==> src/rtl/conv1_ctrl.sv <==
// conv1_ctrl: sequences one conv1 frame from pixel memory into the
// line/window buffer and counts the windows it produces.
module conv1_ctrl #(
    parameter int WIDTH       = 28,
    parameter int HEIGHT      = 28,
    parameter int DATA_BITS   = 8,
    parameter int FILTER_SIZE = 7,
    parameter int ADDR_BITS   = 10,
    parameter int TIMEOUT     = 1024
) (
    input  logic                 clk,
    input  logic                 rst,
    input  logic                 start,
    input  logic                 abort,
    input  logic [ADDR_BITS-1:0] base_addr,
    output logic                 mem_req,
    input  logic                 mem_gnt,
    output logic [ADDR_BITS-1:0] mem_addr,
    input  logic [DATA_BITS-1:0] mem_rd_data,
    output logic                 calc_ready,
    input  logic                 buf_ready,
    output logic                 valid_in,
    output logic [DATA_BITS-1:0] data_in,
    input  logic                 valid_out_buf,
    output logic                 busy,
    output logic                 done,
    output logic                 timeout_err,
    output logic [15:0]          win_count,
    output logic [15:0]          frame_count
);

    localparam int NPIX = WIDTH * HEIGHT;
    localparam int NWIN = (HEIGHT - FILTER_SIZE + 1) * (WIDTH - FILTER_SIZE + 1);
    localparam int CW   = $clog2(NPIX + 1);
    localparam int TW   = $clog2(TIMEOUT + 1);

    typedef enum logic [2:0] {
        S_IDLE,
        S_ARM,
        S_LOAD,
        S_WAIT_WIN,
        S_DONE,
        S_ERR
    } state_t;

    state_t               state;
    logic [ADDR_BITS-1:0] base_q;
    logic [CW-1:0]        issued;
    logic [TW-1:0]        timer;
    logic                 all_issued;
    logic                 issue;
    logic                 tmo;

    // Outputs decoded purely from registered state and counters.
    assign all_issued = (issued == CW'(NPIX));
    assign mem_req    = (state == S_LOAD) && !all_issued;
    assign issue      = mem_req && mem_gnt;
    assign mem_addr   = base_q + ADDR_BITS'(issued);
    assign data_in    = mem_rd_data;
    assign busy       = (state != S_IDLE);
    assign done       = (state == S_DONE);
    assign calc_ready = (state == S_ARM) || (state == S_LOAD) ||
                        (state == S_WAIT_WIN);
    assign tmo        = (timer == TW'(TIMEOUT - 1));

    // Frame sequencer: state, counters, stall timer and pixel strobe.
    always_ff @(posedge clk or posedge rst) begin
        if (rst) begin
            state       <= S_IDLE;
            base_q      <= '0;
            issued      <= '0;
            timer       <= '0;
            valid_in    <= 1'b0;
            win_count   <= '0;
            frame_count <= '0;
            timeout_err <= 1'b0;
        end else begin
            // An in-flight read still delivers its pixel, even after abort.
            valid_in <= issue;
            if (issue) begin
                issued <= issued + 1'b1;
            end
            if ((state != S_IDLE) && abort) begin
                state <= S_IDLE;
                timer <= '0;
            end else begin
                unique case (state)
                    S_IDLE: begin
                        if (start) begin
                            base_q      <= base_addr;
                            issued      <= '0;
                            win_count   <= '0;
                            timeout_err <= 1'b0;
                            timer       <= '0;
                            state       <= S_ARM;
                        end
                    end
                    S_ARM: begin
                        if (buf_ready) begin
                            timer <= '0;
                            state <= S_LOAD;
                        end else if (tmo) begin
                            timeout_err <= 1'b1;
                            state       <= S_ERR;
                        end else begin
                            timer <= timer + 1'b1;
                        end
                    end
                    S_LOAD: begin
                        // The last strobe is visible once every read is issued.
                        if (valid_in && all_issued) begin
                            timer <= '0;
                            state <= S_WAIT_WIN;
                        end else if (issue) begin
                            timer <= '0;
                        end else if (tmo) begin
                            timeout_err <= 1'b1;
                            state       <= S_ERR;
                        end else begin
                            timer <= timer + 1'b1;
                        end
                    end
                    S_WAIT_WIN: begin
                        if (valid_out_buf) begin
                            timer <= '0;
                            if (win_count != 16'hFFFF) begin
                                win_count <= win_count + 1'b1;
                            end
                            if (win_count == 16'(NWIN - 1)) begin
                                frame_count <= frame_count + 1'b1;
                                state       <= S_DONE;
                            end
                        end else if (tmo) begin
                            timeout_err <= 1'b1;
                            state       <= S_ERR;
                        end else begin
                            timer <= timer + 1'b1;
                        end
                    end
                    S_DONE:  state <= S_IDLE;
                    S_ERR:   state <= S_IDLE;
                    default: state <= S_IDLE;
                endcase
            end
        end
    end

endmodule

==> config.mk <==
export PLATFORM = ihp-sg13g2
export DESIGN_NAME = conv1_ctrl
export DESIGN_NICKNAME = d
export VERILOG_FILES = /design/src/rtl/conv1_ctrl.sv
export SDC_FILE = /design/constraint.sdc
export NUM_CORES = 1
export LEC_CHECK = 0
export ABC_AREA = 0
export BUFFER_PORTS_ARGS = -buffer_cell sg13g2_buf_2
export CORE_ASPECT_RATIO = 1.4
export CORE_MARGIN = 24
export CORE_UTILIZATION = 60
export CTS_CLUSTER_SIZE = 8
export DETAILED_ROUTE_END_ITERATION = 6
export GPL_ROUTABILITY_DRIVEN = 0
export GPL_TIMING_DRIVEN = 0
export PLACE_DENSITY = 0.86
export SYNTH_ARGS = -nofsm -noshare
export SYNTH_HDL_FRONTEND = slang
export SYNTH_SLANG_ARGS = --single-unit
==> constraint.sdc <==
create_clock -name clk -period 3.3 [get_ports clk]
set_input_delay 0.33 -clock clk [delete_from_list [all_inputs] [get_ports clk]]
set_output_delay 0.33 -clock clk [all_outputs]
set_load 0.02 [all_outputs]
==> impl_metrics.csv, run 1 <==
group,metric,value,unit
outcome,status,"finished, violations left",
outcome,violations,"fanout limit",
clock_network,cts_hold_buf,0,
timing,post-route-period-util,0.658,
timing,hold_ws,0.161,ns
worst_setup_path,path_cells,"buf_1 -> buf_1 -> or2_1 -> nand4_1 -> a221oi_1 -> nor2_1 -> o21ai_1 -> and4_1 -> buf_2",
drt,drt_pass1_iterations,4,
final_layout,final_common_cell,"buf_2",
power_and_ir_drop,p_clk_frac,0.234,
clock_network,cts_setup_buffers,0,
worst_setup_path,worst-path-buf-inv,3,
worst_setup_path,crit_arrival,1.84,ns
drt,antenna_left,0,
worst_setup_path,cpPeakStageDelay,0.28,ns
clock_network,cts_buffers,17,
synthesis,ys_ff_latch,68,
final_layout,finalNetCount,642,
timing,hold_viol,0,
final_layout,final_area,8790,µm²
power_and_ir_drop,combPwrFrac,0.267,
power_and_ir_drop,pwr_density_cell,298,nW/µm²
timing,fin_crit,2.17,ns
synthesis,ys_warn_count,1,
final_layout,syn_to_final_growth,17.4,%
die,dieArea,25700,µm²
final_layout,final_cell_mix,"78 x buf_2, 72 x o21ai_1, 68 x dfrbpq_1",
final_layout,num_antenna_cells,0,
die,tap_cells,0,
grt,grt_pass1_wl,24500,µm
drt,drc_errors,0,
power_and_ir_drop,ir_drop,0.00263,V
drt,wl_metal4,940,µm
worst_setup_path,critPathKind,"reg2out",
drt,vias_per_cell,6.20,
worst_setup_path,critPathTopFamily,"simple AND/OR/NAND/NOR gates",
synthesis,ys_seq_area_frac,0.445,
timing,setup_viol,0,
timing,grt_setup_unrepaired,"false",
drt,drt_iter0_markers,409,
synthesis,synthesis.area,7480,µm²
grt,grt_start_max_net_pins,17,
power_and_ir_drop,intPower,1.91,mW
worst_setup_path,end_kind,"primary output",
flow_run,drv_cap,0,
placed_design,io_buffers,71,
power_and_ir_drop,p_leak,264,nW
timing,tightest_slew,0.410,ns
power_and_ir_drop,fin_total_pwr,2.62,mW
synthesis,synthTopCellsByArea,"dfrbpq_1 45%, o21ai_1 8.7%, xnor2_1 5.4%, nand2_1 4.9%, nand3_1 3.8%",
timing,skew,0.00514,ns
synthesis,ys_types,31,
drt,vias,3888,
synthesis,synthCells,499,
final_layout,fillers,546,
worst_setup_path,crit_path_frequent_cell,"buf_1",
placed_design,dp_hpwl,12300,µm
synthesis,synth_largest_area_cell,"dfrbpq_1",
die,ioPinCount,81,
placed_design,placed_cell_area,8330,µm²
synthesis,synth_nets,524,
timing,slew_viol_final,0,
worst_setup_path,cp_slowest_cell,"a221oi_1",
timing,drv_fanout,1,
worst_setup_path,cp_data_required_time,2.97,ns
clock_network,cts_tree,"done",
power_and_ir_drop,switching_share,0.272,
clock_network,htree_levels,4,
synthesis,synth_top_area_frac,0.445,
grt,grt_usage,0.0845,
timing,tns,0,ns
power_and_ir_drop,p_sw,0.714,mW
power_and_ir_drop,p_seq_frac,0.499,
drt,routedWlPerCell,24.8,µm
worst_hold_path,hp-class,"in2reg",
drt,wl,15600,µm
clock_network,clockRootBuffer,"buf_4",
worst_setup_path,crit_fanout,8,
worst_setup_path,start_kind,"flop",
clock_network,cts.sinks,68,
timing,fmax,461,MHz
clock_network,clk_path_buf_depth,2,
die,die_w,142,µm
clock_network,worstSkewPairLatency,0.33,ns
drt,metal3WireLength,6200,µm
die,core,12100,µm²
final_layout,drive_gt1_frac,0.161,
die,dieHeight,180,µm
grt,antenna_found_initial,0,
die,rows,34,
clock_network,clk_pin_slew_worst_paths,0.03,ns
die,floorplan.initialDensity,0.619,
final_layout,regArea,3330,µm²
timing,max_slew_margin,0.837,
drt,metal2_length,8400,µm
clock_network,cts_resized,0,
grt,grt_pass1_vias,3643,
synthesis,syn_area_per_cell,15.0,µm²
grt,grt-ovfl-total,0,
final_layout,multi_input_area,3700,µm²
final timing paths:
path	depth (start not counted)	slack, ns	startpoint	endpoint
max in group asynchronous	5	2.35	rst	win_count[11]$_DFFE_PP0P_
hold reg to reg	1	0.28	frame_count[15]$_DFFE_PP0P_	frame_count[15]$_DFFE_PP0P_
min in group asynchronous	3	0.37	rst	win_count[9]$_DFFE_PP0P_
setup reg to reg	11	1.36	issued[7]$_DFF_PP0_	timer[0]$_DFFE_PP0P_
hold / removal	3	0.16	base_addr[3]	base_q[3]$_DFFE_PP0P_
setup / recovery	9	1.13	issued[4]$_DFF_PP0_	mem_addr[9]
worst register-to-register path: cells and delay by family (launching register included):
| family | cells | stage delay, ns |
|---|---|---|
| AOI/OAI and AO/OA | 4 | 0.48 |
| DFF | 1 | 0.17 |
| buffers and inverters | 6 | 0.89 |
| and+or+nand+nor | 1 | 0.27 |
synth_stat cells:
cell type,n
a21o_1,5
and4_1,3
nand3b_1,3
nand2_1,51
a21oi_1,12
mux2_1,8
or2_1,10
nand2_2,1
a221oi_1,4
inv_1,21
nand2b_1,8
and2_1,20
nand3_1,31
nor2_1,38
nand4_1,13
nor3_1,8
o21ai_1,72
nor4_1,10
buf_2,7
xnor2_1,28
nor4_2,3
or3_1,1
and3_1,8
nor3_2,1
mux4_1,1
nor2b_1,5
xor2_1,16
a22oi_1,6
buf_1,36
dfrbpq_1,68
buf_4,1
through the flow:
stage | util | cells | setup WS [ns]
final | 0.727 | 627 | 1.13
after global placement | 0.672 | 570 | 1.10
after floorplan | - | 499 | 1.57
after detailed placement | 0.689 | 598 | 1.43
after global routing | 0.727 | 627 | 0.902
after CTS | 0.727 | 627 | 1.12
power groups by stage:
stage,logic (mW),clock network [mW],registers (mW)
detailed placement,0.699,0,1.32
floorplan,0.480,0,1.31
CTS,0.703,0.620,1.31
finish,0.700,0.614,1.31
global route,0.771,0.656,1.32
global placement,0.658,0,1.32
final cells by class:
| type | instances | area share |
|---|---|---|
| clock buffer | 17 | 0.0446 |
| clock inverter | 12 | 0.00743 |
| buffer | 44 | 0.0386 |
| inverter | 21 | 0.0130 |
| sequential | 68 | 0.379 |
| multi-input combinational | 366 | 0.421 |
| timing repair buffer | 99 | 0.0964 |
registers in the layout (all words and copies together) (netlist names):
register / cells
win_count: 16
issued: 10
state: 3
valid_in: 1
frame_count: 16
timer: 11
base_q: 10
timeout_err: 1
logic make-up after synthesis:
family / synth area share
flops: 0.445
simple gates: 0.258
buf+inv: 0.0606
mux: 0.0245
compound gates: 0.127
xor+xnor: 0.0853
metal layers:
| layer | part of all wire | GRT usage | vias up |
|---|---|---|---|
| Metal3 | 0.40 | 0.115 | 160 |
| Metal1 | - | - | 1999 |
| Metal4 | 0.060 | 0 | 5 |
| Metal2 | 0.54 | 0.234 | 1724 |
| Metal5 | 0.0013 | 0 | - |
Note: power is estimated with default switching activity, not from simulation.
==> run 2: changes to the inputs <==
- CORE_UTILIZATION: 60 -> 57
- PLACE_DENSITY: 0.86 -> 0.82
- clock period: 3.3 -> 2.3 ns (I/O delays scaled with it)
==> run 2 against run 1 <==
The flow still finishes with violations (fanout limit). Clock skew rose by 0.00066 ns. Final area unchanged. Die area grew 3.7%. Combinational power up 44%. Critical path type unchanged. Critical endpoint unchanged. Largest power group unchanged.
==> impl_metrics.csv, run 2 (synthesis gave the netlist of run 1 again) <==
group,metric,value,unit
drt,vias_per_cell,6.28,
clock_network,cts_resized,0,
worst_setup_path,crit_fanout,8,
die,rows,35,
worst_hold_path,hp-class,"in2reg",
worst_setup_path,path_cells,"buf_1 -> buf_1 -> or2_1 -> nand4_1 -> a221oi_1 -> nor2_1 -> o21ai_1 -> and4_1 -> buf_2",
final_layout,final_common_cell,"buf_2",
placed_design,dp_hpwl,12400,µm
timing,hold_viol,0,
drt,metal2_length,8860,µm
power_and_ir_drop,pwr_density_cell,430,nW/µm²
clock_network,worstSkewPairLatency,0.33,ns
power_and_ir_drop,intPower,2.74,mW
timing,grt_setup_unrepaired,"false",
drt,metal3WireLength,6100,µm
clock_network,cts_tree,"done",
die,die_w,145,µm
drt,wl_metal4,1050,µm
worst_setup_path,start_kind,"flop",
timing,drv_fanout,1,
final_layout,fin_cells,627,
die,dieArea,26600,µm²
timing,max_slew_margin,0.834,
clock_network,cts_buffers,17,
final_layout,final_cell_mix,"78 x buf_2, 72 x o21ai_1, 68 x dfrbpq_1",
die,core,12800,µm²
power_and_ir_drop,p_seq_frac,0.496,
timing,slew_viol_final,0,
worst_setup_path,end_kind,"primary output",
drt,drt_iter0_markers,254,
power_and_ir_drop,p_sw,1.04,mW
drt,drt_pass1_iterations,5,
power_and_ir_drop,ir_drop,0.00470,V
outcome,violations,"fanout limit",
grt,grt_usage,0.0835,
worst_setup_path,crit_arrival,1.82,ns
flow_run,drv_cap,0,
clock_network,cts_setup_buffers,0,
final_layout,finalNetCount,642,
worst_setup_path,cp_slowest_cell,"a221oi_1",
worst_setup_path,cp_data_required_time,2.07,ns
power_and_ir_drop,switching_share,0.275,
grt,grt_pass1_wl,25200,µm
drt,drc_errors,0,
timing,tns,0,ns
worst_setup_path,reg2reg_slack,0.34,ns
timing,tightest_slew,0.415,ns
timing,setup_viol,0,
worst_setup_path,r2r_cells,11,
drt,routedWlPerCell,25.6,µm
final_layout,reg_top3,"frame_count x16, win_count x16, timer x11",
worst_hold_path,hold_depth,3,
clock_network,htree_levels,4,
grt,antenna_found_initial,0,
worst_setup_path,rr_endpoint,"timer[0]$_DFFE_PP0P_",
grt,grt_pass1_vias,3798,
timing,fmax,489,MHz
grt,grt_start_max_net_pins,17,
timing,post-route-period-util,0.890,
clock_network,clockRootBuffer,"buf_4",
timing,fin_crit,2.05,ns
final_layout,syn_to_final_growth,17.4,%
worst_setup_path,crit_path_frequent_cell,"buf_1",
power_and_ir_drop,combPwrFrac,0.268,
drt,wl,16100,µm
worst_hold_path,hp-start,"base_addr[1]",
clock_network,clk_pin_slew_worst_paths,0.03,ns
worst_setup_path,r2r_start,"issued[7]$_DFF_PP0_",
die,ioPinCount,81,
timing,skew,0.00579,ns
die,floorplan.initialDensity,0.586,
die,dieHeight,184,µm
worst_setup_path,critPathKind,"reg2out",
outcome,status,"finished, violations left",
worst_setup_path,cpPeakStageDelay,0.26,ns
drt,antenna_left,0,
grt,grt-ovfl-total,0,
die,tap_cells,0,
final_layout,num_antenna_cells,0,
placed_design,io_buffers,71,
placed_design,placedCellCount,598,
worst_hold_path,hold_path_end,"base_q[1]$_DFFE_PP0P_",
power_and_ir_drop,p_leak,300,nW
final_layout,drive_gt1_frac,0.161,
clock_network,cts.sinks,68,
power_and_ir_drop,p_clk_frac,0.236,
clock_network,cts_hold_buf,0,
drt,vias,3937,
clock_network,clk_path_buf_depth,2,
run 2: cell counts in the layout (fill, tap and decap cells not counted):
No cell type changed its count.
run 2: power by group through the flow:
| stage | registers [mW] | logic (mW) | clock network, mW |
|---|---|---|---|
| after floorplan | 1.88 | 0.689 | 0 |
| after global placement | 1.89 | 0.948 | 0 |
| after detailed placement | 1.89 | 1.01 | 0 |
| after CTS | 1.87 | 1.02 | 0.900 |
| after global routing | 1.89 | 1.12 | 0.958 |
| final | 1.87 | 1.01 | 0.890 |
run 2: cell type report:
class | count | area (µm²)
Buffer | 44 | 339
Clock buffer | 17 | 392
Clock inverter | 12 | 65.3
Fill cell | 614 | 3980
Inverter | 21 | 114
Multi-Input combinational cell | 366 | 3700
Sequential cell | 68 | 3330
Timing Repair Buffer | 99 | 847
run 2: metal layers:
metal | GRT usage | part of all wire
Metal5 | 0 | 0.0028
Metal3 | 0.111 | 0.38
Metal4 | 0.00398 | 0.065
Metal2 | 0.236 | 0.55
run 2: worst max path at each step:
stage,startpoint,slack (ns),to,depth (start not counted)
after floorplan,rst,0.67,base_q[0]$_DFFE_PP0P_,1
after global placement,rst,0.18,timer[1]$_DFFE_PP0P_,2
after detailed placement,issued[7]$_DFF_PP0_,0.37,timer[0]$_DFFE_PP0P_,11
after CTS,issued[4]$_DFF_PP0_,0.25,mem_addr[9],9
after global routing,issued[4]$_DFF_PP0_,0.09,mem_addr[9],9
final,issued[4]$_DFF_PP0_,0.25,mem_addr[9],9
run 2: critical path, delay by kind of cell, from the launching register on:
kind                   cells  cell delay (ns)
AO/OA/AOI/OAI              2             0.33
AND/OR/NAND/NOR            4             0.61
flip-flops                 1             0.18
buffers and inverters      3             0.37
run 2: metrics by stage:
step           hold WS (ns)  utilization  total power, mW  area, µm²  setup slack (ns)
2_1_floorplan         0.255            -             2.56       7480             0.674
3_3_place_gp          0.268        0.637             2.84       8130             0.178
3_5_place_dp          0.276        0.653             2.90       8330             0.372
4_1_cts              0.0556        0.689             3.79       8790             0.247
5_1_grt              0.0444        0.689             3.97       8790            0.0925
6_report             0.0652        0.689             3.78       8790             0.254
==> run 3: changes to the inputs <==
- PLACE_DENSITY: 0.82 -> 0.85
==> run 3 against run 2 <==
The run still ends with fanout limit unresolved. Worst hold slack gained 0.0050 ns. Highest routed layer is now Metal4. Total power shrank 0.23%. Flip-flop and latch count is the same. Combinational power is essentially flat. Clock skew grew 0.0024 ns. Critical path type unchanged. Die area is the same. Setup slack gained 0.021 ns. First-iteration DRC count shrank 12%.
==> impl_metrics.csv, run 3 (synthesis gave the netlist of run 1 again) <==
group,metric,value,unit
drt,drc_errors,0,
worst_setup_path,cp_data_required_time,2.07,ns
power_and_ir_drop,ir_drop,0.00539,V
clock_network,worstSkewPairLatency,0.33,ns
power_and_ir_drop,p_leak,308,nW
placed_design,dp_hpwl,12600,µm
power_and_ir_drop,combPwrFrac,0.268,
final_layout,syn_to_final_growth,17.4,%
placed_design,placedCellCount,598,
grt,grt_pass1_vias,3758,
timing,fmax,494,MHz
clock_network,cts_hold_buf,0,
final_layout,postLayoutCoreUtil,0.689,
timing,hold_viol,0,
clock_network,clk_path_buf_depth,2,
timing,drv_fanout,1,
grt,antenna_found_initial,0,
timing,post-route-period-util,0.881,
worst_setup_path,critPathKind,"reg2out",
timing,grt_setup_unrepaired,"false",
outcome,violations,"fanout limit",
worst_setup_path,start_kind,"flop",
worst_setup_path,r2r_cells,11,
drt,drt_pass1_iterations,4,
power_and_ir_drop,pwr_density_cell,429,nW/µm²
power_and_ir_drop,switching_share,0.273,
timing,tns,0,ns
die,die_w,145,µm
clock_network,cts_setup_buffers,0,
placed_design,placed_cell_area,8330,µm²
drt,routedWlPerCell,25.5,µm
clock_network,cts_buffers,17,
worst_hold_path,hold_depth,3,
clock_network,clockRootBuffer,"buf_4",
worst_setup_path,crit_fanout,8,
drt,antenna_left,0,
power_and_ir_drop,p_seq_frac,0.499,
final_layout,fin_cells,627,
final_layout,final_cell_mix,"78 x buf_2, 72 x o21ai_1, 68 x dfrbpq_1",
power_and_ir_drop,p_clk_frac,0.233,
die,dieHeight,184,µm
timing,skew,0.00818,ns
timing,slew_viol_final,0,
final_layout,drive_gt1_frac,0.161,
worst_hold_path,hp-class,"in2reg",
final_layout,final_common_cell,"buf_2",
grt,grt_pass1_wl,25000,µm
worst_setup_path,crit_arrival,1.80,ns
die,tap_cells,0,
timing,max_slew_margin,0.856,
die,ioPinCount,81,
clock_network,cts_resized,0,
timing,tightest_slew,0.361,ns
timing,fin_crit,2.03,ns
final_layout,reg_top3,"frame_count x16, win_count x16, timer x11",
flow_run,drv_cap,0,
placed_design,io_buffers,71,
clock_network,cts.sinks,68,
drt,vias_per_cell,6.38,
grt,grt_start_max_net_pins,17,
die,core,12800,µm²
timing,setup_viol,0,
clock_network,clk_pin_slew_worst_paths,0.03,ns
grt,grt_usage,0.0822,
outcome,status,"finished, violations left",
drt,drt_iter0_markers,223,
drt,wl,16000,µm
final_layout,finalNetCount,642,
die,rows,35,
die,floorplan.initialDensity,0.586,
die,dieArea,26600,µm²
drt,vias,3998,
final_layout,final_area,8790,µm²
worst_setup_path,end_kind,"primary output",
power_and_ir_drop,p_sw,1.03,mW
power_and_ir_drop,intPower,2.74,mW
final_layout,num_antenna_cells,0,
grt,grt-ovfl-total,0,
clock_network,htree_levels,4,
clock_network,cts_tree,"done",
## run 3: cell counts in the layout (fill, tap and decap cells not counted)
Identical to the previous run, type by type.
## run 3: worst max-delay path, cell delays in order (launching register included)
cell and delay, ns:
dfrbpq_1 0.18, buf_1 0.09, buf_1 0.17, or2_1 0.13, nand4_1 0.13, a221oi_1 0.26, nor2_1 0.17, o21ai_1 0.06
and4_1 0.16, buf_2 0.11
## run 3: final timing paths
path | startpoint | end | slack [ns]
max in group asynchronous | rst | win_count[10]$_DFFE_PP0P_ | 1.42
min reg2reg | frame_count[9]$_DFFE_PP0P_ | frame_count[9]$_DFFE_PP0P_ | 0.29
max | issued[4]$_DFF_PP0_ | mem_addr[9] | 0.27
min | base_addr[1] | base_q[1]$_DFFE_PP0P_ | 0.07
min in group asynchronous | rst | win_count[12]$_DFFE_PP0P_ | 0.30
max reg2reg | issued[7]$_DFF_PP0_ | timer[0]$_DFFE_PP0P_ | 0.35
## run 3: layout make-up
class,count,area [µm²]
inverter,21,114
timing repair buffer,99,847
fill,585,3980
clock buffer,17,392
clock inverter,12,65.3
buffer,44,339
sequential,68,3330
multi-input combinational,366,3700
## run 3: layer usage
layer / up-vias / wire, µm / part of all wire / global-route usage
Metal4: 0 / 1080 / 0.067 / 0.00537
Metal1: 2000 / - / - / -
Metal3: 176 / 6210 / 0.39 / 0.107
Metal5: - / 0 / 0 / 0
Metal2: 1822 / 8680 / 0.54 / 0.233
## run 3: power groups by stage
stage / logic (mW) / clock network (mW) / registers, mW
after floorplan: 0.689 / 0 / 1.88
after global placement: 0.944 / 0 / 1.89
after detailed placement: 1.00 / 0 / 1.89
after CTS: 1.01 / 0.891 / 1.88
after global routing: 1.10 / 0.942 / 1.89
final: 1.01 / 0.879 / 1.88
## run 3: through the flow
step	total power, mW	hold WS [ns]	setup WS [ns]
after global placement	2.83	0.268	0.160
after CTS	3.78	0.0564	0.267
final	3.77	0.0702	0.275
after global routing	3.94	0.0450	0.107
after floorplan	2.56	0.255	0.674
after detailed placement	2.90	0.283	0.385
